<file path="src/rtl/ws2811_encoder_if.sv">
// Word-stream handshake into the WS2811 encoder.
// A word moves when s_valid && s_ready.
interface ws2811_encoder_if #(
    parameter int DATA_W = 8
);
    logic [DATA_W-1:0] s_data;
    logic              s_valid;
    logic              s_last;
    logic              s_ready;

    modport master (output s_data, output s_valid, output s_last, input s_ready);
    modport slave  (input s_data, input s_valid, input s_last, output s_ready);
endinterface

</file>
<file path="src/rtl/ws2811_encoder.sv">
// WS2811 single-wire encoder: serialises words into fixed-period bit cells.
// Each frame is followed by a low latch period.
module ws2811_encoder #(
    parameter int DATA_W    = 8,
    parameter int T_BIT     = 16,
    parameter int T0H       = 4,
    parameter int T1H       = 12,
    parameter int T_LATCH   = 640,
    parameter int MSB_FIRST = 1
) (
    input  logic                clk,
    input  logic                rst,
    ws2811_encoder_if.slave     s,
    output logic                dout,
    output logic                busy,
    output logic                underrun
);
    localparam int PW = $clog2(T_BIT);
    localparam int BW = $clog2(DATA_W);
    localparam int LW = $clog2(T_LATCH + 1);

    localparam logic [1:0] S_IDLE  = 2'd0;
    localparam logic [1:0] S_SHIFT = 2'd1;
    localparam logic [1:0] S_LATCH = 2'd2;

    logic [1:0]        r_state;
    logic [PW-1:0]     r_phase;
    logic [BW-1:0]     r_bit;
    logic [LW-1:0]     r_lcnt;
    logic [DATA_W-1:0] r_word;
    logic              r_last;
    logic              r_dout;

    logic [1:0]        w_state;
    logic [PW-1:0]     w_phase;
    logic [BW-1:0]     w_bit;
    logic [LW-1:0]     w_lcnt;
    logic [DATA_W-1:0] w_word;
    logic              w_last;
    logic              w_dout;
    logic              w_bitval;
    logic [PW-1:0]     w_hi;
    logic              w_cell_end;
    logic              w_word_end;
    logic              w_boundary;
    logic              w_load;

    assign w_cell_end = (r_state == S_SHIFT) && (r_phase == PW'(T_BIT - 1));
    assign w_word_end = w_cell_end && (r_bit == BW'(DATA_W - 1));
    assign w_boundary = w_word_end && !r_last;

    assign s.s_ready = (r_state == S_IDLE) || w_boundary;
    assign w_load    = s.s_valid && s.s_ready;
    assign underrun  = w_boundary && !s.s_valid && !rst;
    assign busy      = (r_state != S_IDLE);
    assign dout      = r_dout;

    always_comb begin
        w_state = r_state;
        w_phase = r_phase;
        w_bit   = r_bit;
        w_lcnt  = r_lcnt;
        w_word  = r_word;
        w_last  = r_last;
        case (r_state)
            S_IDLE: begin
                if (w_load) begin
                    w_state = S_SHIFT;
                    w_word  = s.s_data;
                    w_last  = s.s_last;
                    w_phase = '0;
                    w_bit   = '0;
                end
            end
            S_SHIFT: begin
                if (!w_cell_end) begin
                    w_phase = r_phase + 1'b1;
                end else begin
                    w_phase = '0;
                    if (!w_word_end) begin
                        w_bit = r_bit + 1'b1;
                        if (MSB_FIRST != 0)
                            w_word = {r_word[DATA_W-2:0], 1'b0};
                        else
                            w_word = {1'b0, r_word[DATA_W-1:1]};
                    end else if (w_load) begin
                        w_bit  = '0;
                        w_word = s.s_data;
                        w_last = s.s_last;
                    end else begin
                        w_state = S_LATCH;
                        w_bit   = '0;
                        w_lcnt  = '0;
                    end
                end
            end
            S_LATCH: begin
                if (r_lcnt == LW'(T_LATCH - 1)) begin
                    w_state = S_IDLE;
                    w_lcnt  = '0;
                end else begin
                    w_lcnt = r_lcnt + 1'b1;
                end
            end
            default: w_state = S_IDLE;
        endcase
    end

    // dout is registered from the next cell position so it rises one cycle after a transfer.
    assign w_bitval = (MSB_FIRST != 0) ? w_word[DATA_W-1] : w_word[0];
    assign w_hi     = w_bitval ? PW'(T1H) : PW'(T0H);
    assign w_dout   = (w_state == S_SHIFT) && (w_phase < w_hi);

    always_ff @(posedge clk) begin
        if (rst) begin
            r_state <= S_IDLE;
            r_phase <= '0;
            r_bit   <= '0;
            r_lcnt  <= '0;
            r_word  <= '0;
            r_last  <= 1'b0;
            r_dout  <= 1'b0;
        end else begin
            r_state <= w_state;
            r_phase <= w_phase;
            r_bit   <= w_bit;
            r_lcnt  <= w_lcnt;
            r_word  <= w_word;
            r_last  <= w_last;
            r_dout  <= w_dout;
        end
    end
endmodule

</file>
<file path="src/flat_wrapper.sv">
// flat-port wrapper written by rule: the top's interface ports become plain ports
module ws2811_encoder_flat 
#(
    parameter int DATA_W    = 8,
    parameter int T_BIT     = 16,
    parameter int T0H       = 4,
    parameter int T1H       = 12,
    parameter int T_LATCH   = 640,
    parameter int MSB_FIRST = 1
)
  (clk, rst, dout, busy, underrun, s_s_data, s_s_valid, s_s_last, s_s_ready);
  ws2811_encoder_if #(.DATA_W(DATA_W)) s_i ();
  input  logic clk;
  input  logic rst;
  output logic dout;
  output logic busy;
  output logic underrun;
  input wire logic [$bits(s_i.s_data)-1:0] s_s_data;
  input wire logic [$bits(s_i.s_valid)-1:0] s_s_valid;
  input wire logic [$bits(s_i.s_last)-1:0] s_s_last;
  output wire logic [$bits(s_i.s_ready)-1:0] s_s_ready;
  assign s_i.s_data = s_s_data;
  assign s_i.s_valid = s_s_valid;
  assign s_i.s_last = s_s_last;
  assign s_s_ready = s_i.s_ready;
  ws2811_encoder #(.DATA_W(DATA_W), .T_BIT(T_BIT), .T0H(T0H), .T1H(T1H), .T_LATCH(T_LATCH), .MSB_FIRST(MSB_FIRST)) u_core (.clk(clk), .rst(rst), .s(s_i), .dout(dout), .busy(busy), .underrun(underrun));
endmodule
</file>
<file path="config.mk">
export PLATFORM = ihp-sg13g2
export DESIGN_NAME = ws2811_encoder_flat
export DESIGN_NICKNAME = d
export VERILOG_FILES = /design/src/rtl/ws2811_encoder_if.sv /design/src/rtl/ws2811_encoder.sv /design/src/flat_wrapper.sv
export SDC_FILE = /design/constraint.sdc
export NUM_CORES = 1
export LEC_CHECK = 0
export ABC_AREA = 0
export BUFFER_PORTS_ARGS = -buffer_cell sg13g2_buf_2
export CAP_MARGIN = 10
export CORE_ASPECT_RATIO = 1.2
export CORE_UTILIZATION = 53
export CTS_CLUSTER_SIZE = 7
export DETAILED_ROUTE_END_ITERATION = 8
export GPL_TIMING_DRIVEN = 1
export PLACE_DENSITY = 0.74
export RECOVER_POWER = 100
export SYNTH_ARGS = -nofsm -noshare
export SYNTH_HDL_FRONTEND = slang
export SYNTH_SLANG_ARGS = --single-unit
</file>
<file path="constraint.sdc">
create_clock -name clk -period 1.6 [get_ports clk]
set_input_delay 0.16 -clock clk [delete_from_list [all_inputs] [get_ports clk]]
set_output_delay 0.16 -clock clk [all_outputs]
set_load 0.01 [all_outputs]
</file>
Word-level counts from Yosys, hierarchy flattened
Cells that the tools add are included.
Widths: inputs -> output; s select.
{ "classes": {"add_sub_neg": 3, "multipliers": 0, "div": 0, "magnitude_cmp": 1, "n_eq_ne": 10, "shifts": 0, "mux": 27, "bitwise": 0, "reduce_logical": 19} }
{ "ops": {"columns": ["cell", "count"], "rows": [
  ["$mux 10", 4],
  ["$mux 8", 3],
  ["$pmux 10 s2", 1],
  ["$pmux 8 s2", 1],
  ["$mux 4", 3],
  ["$add 10x1->10 const B", 1],
  ["$eq 10x10->1 const B", 1],
  ["$mux 2", 5],
  ["$mux 3", 3],
  ["$pmux 4 s2", 1],
  ["$logic_and 1x1->1", 7],
  ["$ne 2x1->1 const B", 3],
  ["$pmux 2 s3", 1],
  ["$pmux 3 s2", 1],
  ["$reduce_and 3->1", 2],
  ["$reduce_bool 2->1", 3],
  ["$add 4x1->4 const B", 1],
  ["$eq 2x1->1 const B", 2],
  ["$eq 4x4->1 const B", 1],
  ["$lt 4x4->1", 1],
  ["$reduce_and 4->1", 1],
  ["$add 3x1->3 const B", 1],
  ["$eq 3x3->1 const B", 1],
  ["$logic_not 1->1", 3],
  ["other kinds (7)", 9]
]} }
{ "totals": {"regBits": 29, "latchBits": 0, "ramBits": 0, "romBits": 0, "input_bits": 12, "mem_count": 0} }

Depth between registers and ports, before layout
Gate-level depths: netlist of the first run.
{ "logic_depth": {"ltp_word": 13, "ltp_mapped": 6, "mapped_depth_nobuf": 5} }

Least setup slack after synthesis of the first run
No wires, ideal clock.
{ "synth_timing": {"path_type": "reg2reg", "startpoint": "register u_core.r_phase[0]", "endpoint": "register u_core.r_dout (netlist: u_core.dout)", "arrival_ns": 1.004, "setup_slack_ns": 0.457, "stages_incl_launch_ff": 6, "n_path_buf": 0, "synth_period_minus_slack_ns": 1.143, "cell_sequence": "dfrbpq_1 > nand4_1 > or4_1 > nand3b_1 > a21oi_1 > a221oi_1"} }
{ "synth_via": {"elab_chain_len": 13, "word_cells_on_any_way": 23} }
{ "synth_rtl": {"columns": ["element", "line", "text"], "rows": [
  ["start, declared", "ws2811_encoder.sv:27", "logic [PW-1:0] r_phase;"],
  ["start signal, assigned", "ws2811_encoder.sv:125", "r_phase <= w_phase;"],
  ["$eq 4x4->1", "ws2811_encoder.sv:48", "assign w_cell_end = (r_state == S_SHIFT) && (r_phase == PW'(T_BIT - 1));"],
  ["$logic_and 1x1->1", "ws2811_encoder.sv:48", null],
  ["$logic_and 1x1->1", "ws2811_encoder.sv:49", "assign w_word_end = w_cell_end && (r_bit == BW'(DATA_W - 1));"],
  ["$logic_and 1x1->1", "ws2811_encoder.sv:50", "assign w_boundary = w_word_end && !r_last;"],
  ["$logic_or 1x1->1", "ws2811_encoder.sv:52", "assign s.s_ready = (r_state == S_IDLE) || w_boundary;"],
  ["$logic_and 1x1->1", "ws2811_encoder.sv:53", "assign w_load = s.s_valid && s.s_ready;"],
  ["$mux 8", "ws2811_encoder.sv:67, ws2811_encoder.sv:86", null],
  ["$mux 8", "ws2811_encoder.sv:80", "if (!w_word_end) begin"],
  ["$mux 8", "ws2811_encoder.sv:76", "if (!w_cell_end) begin"],
  ["$pmux 8 s2", "ws2811_encoder.sv:65", "case (r_state)"],
  ["$mux 4", "ws2811_encoder.sv:111", "assign w_hi = w_bitval ? PW'(T1H) : PW'(T0H);"],
  ["$lt 4x4->1", "ws2811_encoder.sv:112", "assign w_dout = (w_state == S_SHIFT) && (w_phase < w_hi);"],
  ["$logic_and 1x1->1 (*)", "ws2811_encoder.sv:112", null],
  ["end signal, assigned", "ws2811_encoder.sv:130", "r_dout <= w_dout;"],
  ["end, declared", "ws2811_encoder.sv:32", "logic r_dout;"]
]} }
Mark *: on every way between the ends. The rest lies on a longest branch, timed or not. The select of a mux whose other input is x is not followed.
A chain may end at the register's enable or synchronous reset.

Worst setup path after layout of the first run
{ "layout_timing": {"startpoint": "register u_core.r_bit[0]", "endpoint": "output underrun"} }
{ "layout_via": {"elab_chain_len": 5} }
{ "layout_rtl": {"columns": ["element", "line", "text"], "rows": [
  ["start, declared", "ws2811_encoder.sv:28", "logic [BW-1:0] r_bit;"],
  ["start signal, assigned", "ws2811_encoder.sv:126", "r_bit <= w_bit;"],
  ["$eq 3x3->1", "ws2811_encoder.sv:49", null],
  ["$logic_and 1x1->1", "ws2811_encoder.sv:49", null],
  ["$logic_and 1x1->1", "ws2811_encoder.sv:50", null],
  ["$logic_and 1x1->1 (2 in series)", "ws2811_encoder.sv:54", "assign underrun = w_boundary && !s.s_valid && !rst;"],
  ["end, declared", "flat_wrapper.sv:17", "output logic underrun;"]
]} }
Every way passes these cells.

==> out/qor.yml, run 1 <==
fp.dieH_um: 116
fin_util_pct: 63.9
dp_slack_ns: 0.241
syn_area_sq_um: 2880
grt_pass1_wl_um: 8330
cp.required_ns: 1.44
nWellTaps: 0
core.rowCount: 21
start_util_pct: 54.4
port_buffers: 15
ctsResizeCount: 0
ys_warn_count: 1
max_stage_delay_ns: 0.25
max_freq_ghz: 0.691
finalHoldViolations: 0
status: "finished clean"
wirelength_um: 4940
synthCells: 189
drtAntennaViolNets: 0
cap_violations: 0
synth_area_leaders: "dfrbpq_1 (49%), a21oi_1 (8.8%), nor2_1 (6.0%), nand2_1 (5.0%), a22oi_1 (4.5%)"
finalClockSkew_ns: 0.00318
worst_slew_pin_slew_ns: 0.254
setup_viol: 0
drtIter0Drc: 52
grt.total_usage_pct: 6.33
fin_nets: 259
viasPerCell: 5.79
end_kind: "primary output"
ir_worst_vdd_uv: 4130
gp_congestion: 0.464
rsz0062_at_grt: "false"
cp.arrival_ns: 1.29
cts_tree: "built"
cts_buffer_depth: 2
power_density_nw_per_um2: 434
finalCritPeriodShare_pct: 90.5
cts_buffers: 9
path_clk_slew_ns: 0.04
fin_setup_tns_ns: 0
grt_pass1_vias: 1457
setup.worst_path.class: "flop to primary output"
grt_antenna_before_repair: 0
hpwl_um: 3810
dieArea_sq_um: 11800
clkSinkCount: 29
crit_family: "simple AND/OR/NAND/NOR gates"
drcViolationCount: 0
synth_seq_cells: 29
instances_no_fill: 248
coreArea_sq_um: 5300
period_needed_ns: 1.45
layout_common_cells: "a21oi_1 (29), dfrbpq_1 (29), tiehi (29)"
hp-class: "input pin to flop"
ys_types: 29
crit_slowest_cell: "dfrbpq_1"
slew_headroom_pct: 89.9
grt_start_max_net_pins: 9
crit_buf_inv: 1
path_max_fanout: 8
seq_area_frac_synth_pct: 49.3
synth_top_cell_by_area: "dfrbpq_1"
p_total_mw: 1.47
worstSetupStartpointType: "flop"
worst_slack_ns: 0.152
area_growth_pct: 17.3
die_w_um: 102
clk_latency_ns: 0.22
vias: 1435
drv_fanout: 0
power.leakage_nw: 133
routedWlPerCell_um: 19.9
report.final.slew_viol_count: 0
worstPathCellList: "nand3_1 > nor3_2 > nand2b_1 > nor3_1 > buf_1"
place_inst: 235
antenna_cells: 0
synth_top_area_share_pct: 49.3
avgSynthCellArea_sq_um: 15.3
htreeDepth: 3
ios: 16
grt_overflow: 0
root_buffer: "buf_4"
drt_pass1_iterations: 4
drive_above_1_share_pct: 9.68
[sequential cells by signal, summed over array words and instances (netlist names)]
signal          flops
u_core.r_last       1
u_core.dout         1
u_core.r_bit        3
u_core.r_state      2
u_core.r_lcnt      10
u_core.r_word       8
u_core.r_phase      4
[worst register-to-register path: cells and delay by family (launching register included)]
kind	cells	stage delay, ns
AOI/OAI and AO/OA	1	0.13
DFF	1	0.25
buffers and inverters	1	0.14
and+or+nand+nor	4	0.64
[synthesized netlist by cell type]
master     n
dfrbpq_1  29
a21oi_1   28
nor2_1    24
nand2_1   20
o21ai_1   14
a22oi_1   12
inv_1     10
nand3_1   10
nand4_1    6
nand3b_1   5
buf_1      4
nand2b_1   4
a221oi_1   2
and2_1     2
and3_1     2
mux2_1     2
nor3_2     2
xnor2_1    2
a21o_1     1
a21oi_2    1
nand2_2    1
nor2_2     1
nor2b_1    1
nor3_1     1
or2_1      1
or2_2      1
or3_1      1
or4_1      1
tiehi      1
[timing repair]
action	in CTS	in global routing
setup endpoints to repair	0	1
setup buffers	0	1
hold buffers	0	0
[metrics by stage]
stage                     hold slack, ns  area, sq um
after global placement             0.291         3240
after floorplan                    0.266         3090
after detailed placement           0.301         3240
final                              0.113         3380
after global routing               0.107         3380
after CTS                          0.108         3390
[cell families (layout without fill, tap and decap cells)]
logic type / count (synthesis) / in the layout / synth area share (%)
buffers and inverters: 14 / 45 / 2.90
AO/OA/AOI/OAI: 58 / 58 / 19.7
multiplexers: 2 / 2 / 1.26
other: 1 / 29 / 0.252
flip-flops: 29 / 29 / 49.3
AND/OR/NAND/NOR: 83 / 83 / 25.6
XOR/XNOR: 2 / 2 / 1.01
[power by group]
part / switching, mW / total (mW) / internal (mW)
logic: 0.0468 / 0.0731 / 0.0263
clock network: 0.174 / 0.385 / 0.211
registers: 0.00970 / 1.01 / 1.00
total: 0.231 / 1.47 / 1.24
[layout make-up]
| type | count | area, sq um |
|---|---|---|
| Fill cell | 279 | 1910 |
| Sequential cell | 29 | 1420 |
| Multi-Input combinational cell | 145 | 1360 |
| Tie cell | 29 | 210 |
| Timing Repair Buffer | 23 | 187 |
| Clock buffer | 9 | 131 |
| Inverter | 10 | 54.4 |
| Clock inverter | 3 | 16.3 |
[routing by layer]
layer | routed length, um | GRT usage (%) | part of all wire (%)
Metal2 | 2960 | 18.3 | 60
Metal3 | 1860 | 8.21 | 38
Metal4 | 112 | 0.247 | 2.3
Metal5 | 0 | 0 | 0
[path summary, 6_finish.rpt]
check	start	endpoint	slack, ns	cells after the start
setup / recovery	u_core.r_bit[0]$_SDFFE_PP0P_	underrun	0.15	5
hold / removal	s_s_data[3]	u_core.r_word[3]$_SDFFE_PP0P_	0.11	3
setup reg to reg	u_core.r_phase[0]$_SDFFE_PP0P_	u_core.r_word[0]$_SDFFE_PP0P_	0.29	6
hold reg to reg	u_core.r_lcnt[9]$_SDFFE_PP0P_	u_core.r_lcnt[9]$_SDFFE_PP0P_	0.31	2
Note: power is estimated with default switching activity, not from simulation.
==> run 2, diff against run 1 <==
--- a/config.mk
+++ b/config.mk
@@ -5,15 +5,14 @@
 export SDC_FILE = /design/constraint.sdc
 export NUM_CORES = 1
 export LEC_CHECK = 0
-export ABC_AREA = 0
+export ABC_AREA = 1
 export BUFFER_PORTS_ARGS = -buffer_cell sg13g2_buf_2
-export CAP_MARGIN = 10
 export CORE_ASPECT_RATIO = 1.2
 export CORE_UTILIZATION = 53
 export CTS_CLUSTER_SIZE = 7
 export DETAILED_ROUTE_END_ITERATION = 8
 export GPL_TIMING_DRIVEN = 1
-export PLACE_DENSITY = 0.74
+export PLACE_DENSITY = 0.75
 export RECOVER_POWER = 100
 export SYNTH_ARGS = -nofsm -noshare
 export SYNTH_HDL_FRONTEND = slang
==> run 2 against run 1 <==
Against the previous run:
- routed wire length is 7.9% lower
- first-iteration DRC count rose by 23%
- critical path type is now flop to flop
- hold slack improved by 0.053 ns
- synthesized area decreased by 3.9%
- maximum frequency up 6.4%
- design area decreased by 4.0%
- core utilization is 2.0 points higher
- highest routed layer unchanged
- largest cell class unchanged
==> out/qor.yml, run 2 <==
status: "finished clean"
area_growth_pct: 17.2
holdBufCountCts: 0
power.leakage_nw: 112
p_sw_share_pct: 15.6
fin_nets: 257
finalClockSkew_ns: 0.00317
cp-endpoint: "u_core.r_lcnt[9]$_SDFFE_PP0P_"
p_total_mw: 1.47
routedWlPerCell_um: 18.5
finalHoldViolations: 0
ys_warn_count: 1
cts_buffer_depth: 2
root_buffer: "buf_4"
fin_util_pct: 65.8
cp.arrival_ns: 1.45
cts_setup_buffers: 0
switching_power_mw: 0.230
clk_latency_ns: 0.21
grt_pass1_vias: 1401
mostFrequentLayoutCell: "inv_1"
gp_congestion: 0.487
max_flop_register: "u_core.r_lcnt"
max_freq_ghz: 0.735
path_max_fanout: 4
whs_path_depth: 3
nWellTaps: 0
core.rowCount: 20
r2r_slack_ns: 0.24
grt_overflow: 0
synth.most_common_cell: "dfrbpq_1"
setup_viol: 0
ios: 16
seq_area_frac_synth_pct: 51.3
synth_top_cell_by_area: "dfrbpq_1"
worstSetupStartpointType: "flop"
crit_start: "u_core.r_lcnt[0]$_SDFFE_PP0P_"
period_needed_ns: 1.36
combinationalPowerShare_pct: 5.1
htreeDepth: 3
r2r_start: "u_core.r_lcnt[0]$_SDFFE_PP0P_"
synth_area_leaders: "dfrbpq_1 (51%), a21oi_1 (7.5%), nand2_1 (5.5%), inv_1 (5.3%), nor2_1 (5.2%)"
hp-class: "input pin to flop"
drv_fanout: 0
p_seq_share_pct: 68.8
dieArea_sq_um: 11500
fin_setup_tns_ns: 0
grt_start_max_net_pins: 9
timing.hold.ws_ns: 0.166
fp.dieH_um: 114
syn_area_sq_um: 2770
drive_above_1_share_pct: 13.4
hpwl_um: 3490
finalCritPeriodShare_pct: 85.0
synthCells: 189
port_buffers: 15
slew_headroom_pct: 90.3
start_util_pct: 56.1
synthTopCellsByCount: "dfrbpq_1 (29), inv_1 (27), a21oi_1 (23), nand2_1 (21), nor2_1 (20)"
drtIter0Drc: 64
grt_pass1_wl_um: 7790
setup.worst_path.class: "flop to flop"
vias: 1310
rsz0062_at_grt: "false"
synth_top_area_share_pct: 51.3
final_cell_area_sq_um: 3250
ys_types: 24
ir_worst_vdd_uv: 2910
report.final.slew_viol_count: 0
ctsResizeCount: 0
cts_tree: "built"
end_kind: "flop"
largest_register_ffs: 10
grt_antenna_before_repair: 0
p_clk_share_pct: 26.2
p_int_mw: 1.24
grt.total_usage_pct: 6.20
cap_violations: 0
coreArea_sq_um: 4940
antenna_cells: 0
die_w_um: 101
clkSinkCount: 29
drt_pass1_iterations: 4
layout_common_cells: "inv_1 (31), dfrbpq_1 (29), tiehi (29)"
viasPerCell: 5.33
cts_buffers: 9
place_area_sq_um: 3120
synth_seq_cells: 29
power_density_nw_per_um2: 453
wirelength_um: 4550
reg.largest.list: "u_core.r_lcnt: 10 flops, u_core.r_word: 8 flops, u_core.r_phase: 4 flops"
drtAntennaViolNets: 0
worst_slew_pin_slew_ns: 0.242
avgSynthCellArea_sq_um: 14.7
r2r_cells: 9
path_clk_slew_ns: 0.04
timing.rr.end: "u_core.r_lcnt[9]$_SDFFE_PP0P_"
cp.required_ns: 1.69
ys.flop_type: "dfrbpq_1"
drcViolationCount: 0
-- run 2: kinds of logic after synthesis --
family	synth area share, %
AO/OA/AOI/OAI	16.4
buffers and inverters	6.75
flip-flops	51.3
other	0.262
AND/OR/NAND/NOR	25.3
-- run 2: critical path, cell delays in order, from the launching register on --
cell	delay [ns]
dfrbpq_1	0.22
nand2_2	0.08
nor3_1	0.21
nand3_1	0.26
nor3_2	0.18
nand2_1	0.11
nand2_1	0.05
nand2_1	0.05
nand2_1	0.04
a21oi_1	0.06
-- run 2: per-stage QoR --
stage                     cells  worst slack (ns)
after CTS                   246             0.282
after global routing        246            0.0848
after floorplan             217             0.506
final                       246             0.240
after detailed placement    234             0.302
after global placement      234             0.346
-- run 2: metal layers --
metal / global-route usage (%) / up-vias / wire (um)
Metal5: 0 / - / 0
Metal4: 0.580 / 0 / 174
Metal3: 8.65 / 32 / 1740
Metal2: 17.1 / 550 / 2630
Metal1: - / 728 / -
-- run 2: power by group through the flow --
| stage | Clock (mW) | Sequential, mW | Combinational (mW) |
|---|---|---|---|
| finish | 0.385 | 1.01 | 0.0744 |
| CTS | 0.390 | 1.01 | 0.0759 |
| global placement | 0 | 1.02 | 0.0729 |
| global route | 0.426 | 1.01 | 0.0853 |
| floorplan | 0 | 1.02 | 0.0488 |
| detailed placement | 0 | 1.02 | 0.0749 |
-- run 2: worst min path at each step --
stage / startpoint / end / slack (ns)
after floorplan: u_core.r_bit[2]$_SDFFE_PP0P_ / u_core.r_bit[2]$_SDFFE_PP0P_ / 0.26
after global placement: u_core.r_bit[2]$_SDFFE_PP0P_ / u_core.r_bit[2]$_SDFFE_PP0P_ / 0.28
after detailed placement: u_core.r_bit[2]$_SDFFE_PP0P_ / u_core.r_bit[2]$_SDFFE_PP0P_ / 0.29
after CTS: rst / u_core.r_lcnt[6]$_SDFFE_PP0P_ / 0.14
after global routing: s_s_data[5] / u_core.r_word[5]$_SDFFE_PP0P_ / 0.16
final: s_s_data[3] / u_core.r_word[3]$_SDFFE_PP0P_ / 0.17
-- run 2: final cells by class --
type / count / area (sq um)
Timing Repair Buffer: 20 / 165
Multi-Input combinational cell: 127 / 1140
Sequential cell: 29 / 1420
Tie cell: 29 / 210
Inverter: 29 / 163
Fill cell: 283 / 1690
Clock inverter: 3 / 16.3
Clock buffer: 9 / 131
==> run 3, diff against run 2 <==
--- a/config.mk
+++ b/config.mk
@@ -8,11 +8,10 @@
 export ABC_AREA = 1
 export BUFFER_PORTS_ARGS = -buffer_cell sg13g2_buf_2
 export CORE_ASPECT_RATIO = 1.2
-export CORE_UTILIZATION = 53
+export CORE_UTILIZATION = 38
 export CTS_CLUSTER_SIZE = 7
 export DETAILED_ROUTE_END_ITERATION = 8
 export GPL_TIMING_DRIVEN = 1
-export PLACE_DENSITY = 0.75
 export RECOVER_POWER = 100
 export SYNTH_ARGS = -nofsm -noshare
 export SYNTH_HDL_FRONTEND = slang
==> run 3 against run 2 <==
Against the previous run:
- via count is 2.9% lower
- critical path type unchanged
- sequential power hardly changed
- first-iteration DRC count is 14% lower
- critical path depth stayed put
- largest power group unchanged
- hold slack worse by 0.035 ns
==> out/qor.yml, run 3 (synthesis results as in run 2) <==
status: "finished clean"
gp_congestion: 0.436
p_int_mw: 1.24
fp.dieH_um: 129
p_sw_share_pct: 15.6
cp.arrival_ns: 1.44
p_clk_share_pct: 26.3
combinationalPowerShare_pct: 5.0
finalCritPeriodShare_pct: 84.7
cp.required_ns: 1.69
clk_latency_ns: 0.22
cts_buffer_depth: 2
ctsResizeCount: 0
root_buffer: "buf_4"
drtIter0Drc: 55
report.final.slew_viol_count: 0
wirelength_um: 4330
worstSetupStartpointType: "flop"
place_area_sq_um: 3120
fin_setup_tns_ns: 0
fin_nets: 257
power_density_nw_per_um2: 453
grt_pass1_vias: 1268
drtAntennaViolNets: 0
max_flop_register: "u_core.r_lcnt"
hp-class: "input pin to flop"
path_max_fanout: 8
rsz0062_at_grt: "false"
cap_violations: 0
cts_buffers: 9
layout_common_cells: "inv_1 (31), dfrbpq_1 (29), tiehi (29)"
start_util_pct: 39.5
hpwl_um: 3390
dieArea_sq_um: 14500
largest_register_ffs: 10
end_kind: "flop"
clkSinkCount: 29
area_growth_pct: 17.2
slew_headroom_pct: 90.4
ios: 16
htreeDepth: 3
drcViolationCount: 0
viasPerCell: 5.17
holdBufCountCts: 0
grt_antenna_before_repair: 0
p_seq_share_pct: 68.7
ir_worst_vdd_uv: 1840
setup_viol: 0
drive_above_1_share_pct: 13.4
final_cell_area_sq_um: 3250
cts_setup_buffers: 0
drt_pass1_iterations: 5
routedWlPerCell_um: 17.6
die_w_um: 113
drv_fanout: 0
port_buffers: 15
switching_power_mw: 0.230
nFillCells: 440
nWellTaps: 0
cts_tree: "built"
grt_overflow: 0
max_freq_ghz: 0.737
finalHoldViolations: 0
grt_start_max_net_pins: 9
path_clk_slew_ns: 0.04
reg.largest.list: "u_core.r_lcnt: 10 flops, u_core.r_word: 8 flops, u_core.r_phase: 4 flops"
period_needed_ns: 1.36
grt_pass1_wl_um: 7210
mostFrequentLayoutCell: "inv_1"
core.rowCount: 24
grt.total_usage_pct: 4.65
setup.worst_path.class: "flop to flop"
vias: 1272
finalClockSkew_ns: 0.00705
coreArea_sq_um: 7010
worst_slew_pin_slew_ns: 0.241
power.leakage_nw: 242
antenna_cells: 0
==> run 3: through the flow <==
| step | instances | worst slack [ns] | util [%] | hold slack (ns) | total power [mW] |
|---|---|---|---|---|---|
| 6_report | 246 | 0.244 | 46.3 | 0.131 | 1.47 |
| 5_1_grt | 246 | 0.0503 | 46.3 | 0.127 | 1.53 |
| 4_1_cts | 246 | 0.244 | 46.7 | 0.134 | 1.49 |
| 3_5_place_dp | 234 | 0.258 | 44.6 | 0.276 | 1.10 |
| 3_3_place_gp | 234 | 0.307 | 44.6 | 0.276 | 1.10 |
| 2_1_floorplan | 217 | 0.506 | - | 0.264 | 1.07 |
==> run 3: final cells by class <==
type	instances	area, sq um	share of cell area [%]
flip-flops and latches	29	1420	43.8
clock buffers	9	131	4.02
tie cells	29	210	6.48
multi-input cells	127	1140	35.0
clock inverters	3	16.3	0.503
inverters	29	163	5.03
repair buffers	20	167	5.14
==> run 3: routing by layer <==
| metal | global-route usage (%) | routed length [um] | vias to the layer above |
|---|---|---|---|
| Metal3 | 6.75 | 1780 | 13 |
| Metal2 | 12.6 | 2460 | 528 |
| Metal5 | 0 | 0 | - |
| Metal4 | 0 | 95 | 0 |
| Metal1 | - | - | 731 |
==> run 3: worst paths after layout <==
kind	from	endpoint	slack, ns	cells past startpoint
worst min-delay path	rst	u_core.r_bit[1]$_SDFFE_PP0P_	0.13	2
worst min register to register	u_core.r_bit[2]$_SDFFE_PP0P_	u_core.r_bit[2]$_SDFFE_PP0P_	0.29	2
worst max-delay path	u_core.r_bit[0]$_SDFFE_PP0P_	u_core.r_word[3]$_SDFFE_PP0P_	0.24	9
worst max register to register	u_core.r_bit[0]$_SDFFE_PP0P_	u_core.r_word[3]$_SDFFE_PP0P_	0.24	9
==> run 3: power groups by stage <==
stage,clock (mW),sequential (mW),combinational (mW)
2_1_floorplan,0,1.02,0.0488
6_report,0.387,1.01,0.0733
3_3_place_gp,0,1.02,0.0750
3_5_place_dp,0,1.02,0.0750
4_1_cts,0.403,1.01,0.0754
5_1_grt,0.437,1.01,0.0837
==> run 3: critical path: stages, from the launching register on <==
cell and delay (ns):
dfrbpq_1 0.22, nand2_2 0.08, nor2b_2 0.10, nand4_1 0.15, nand2_1 0.11, nand2_2 0.13
inv_1 0.17, nor2_1 0.15, nand2_1 0.06, a21oi_1 0.06
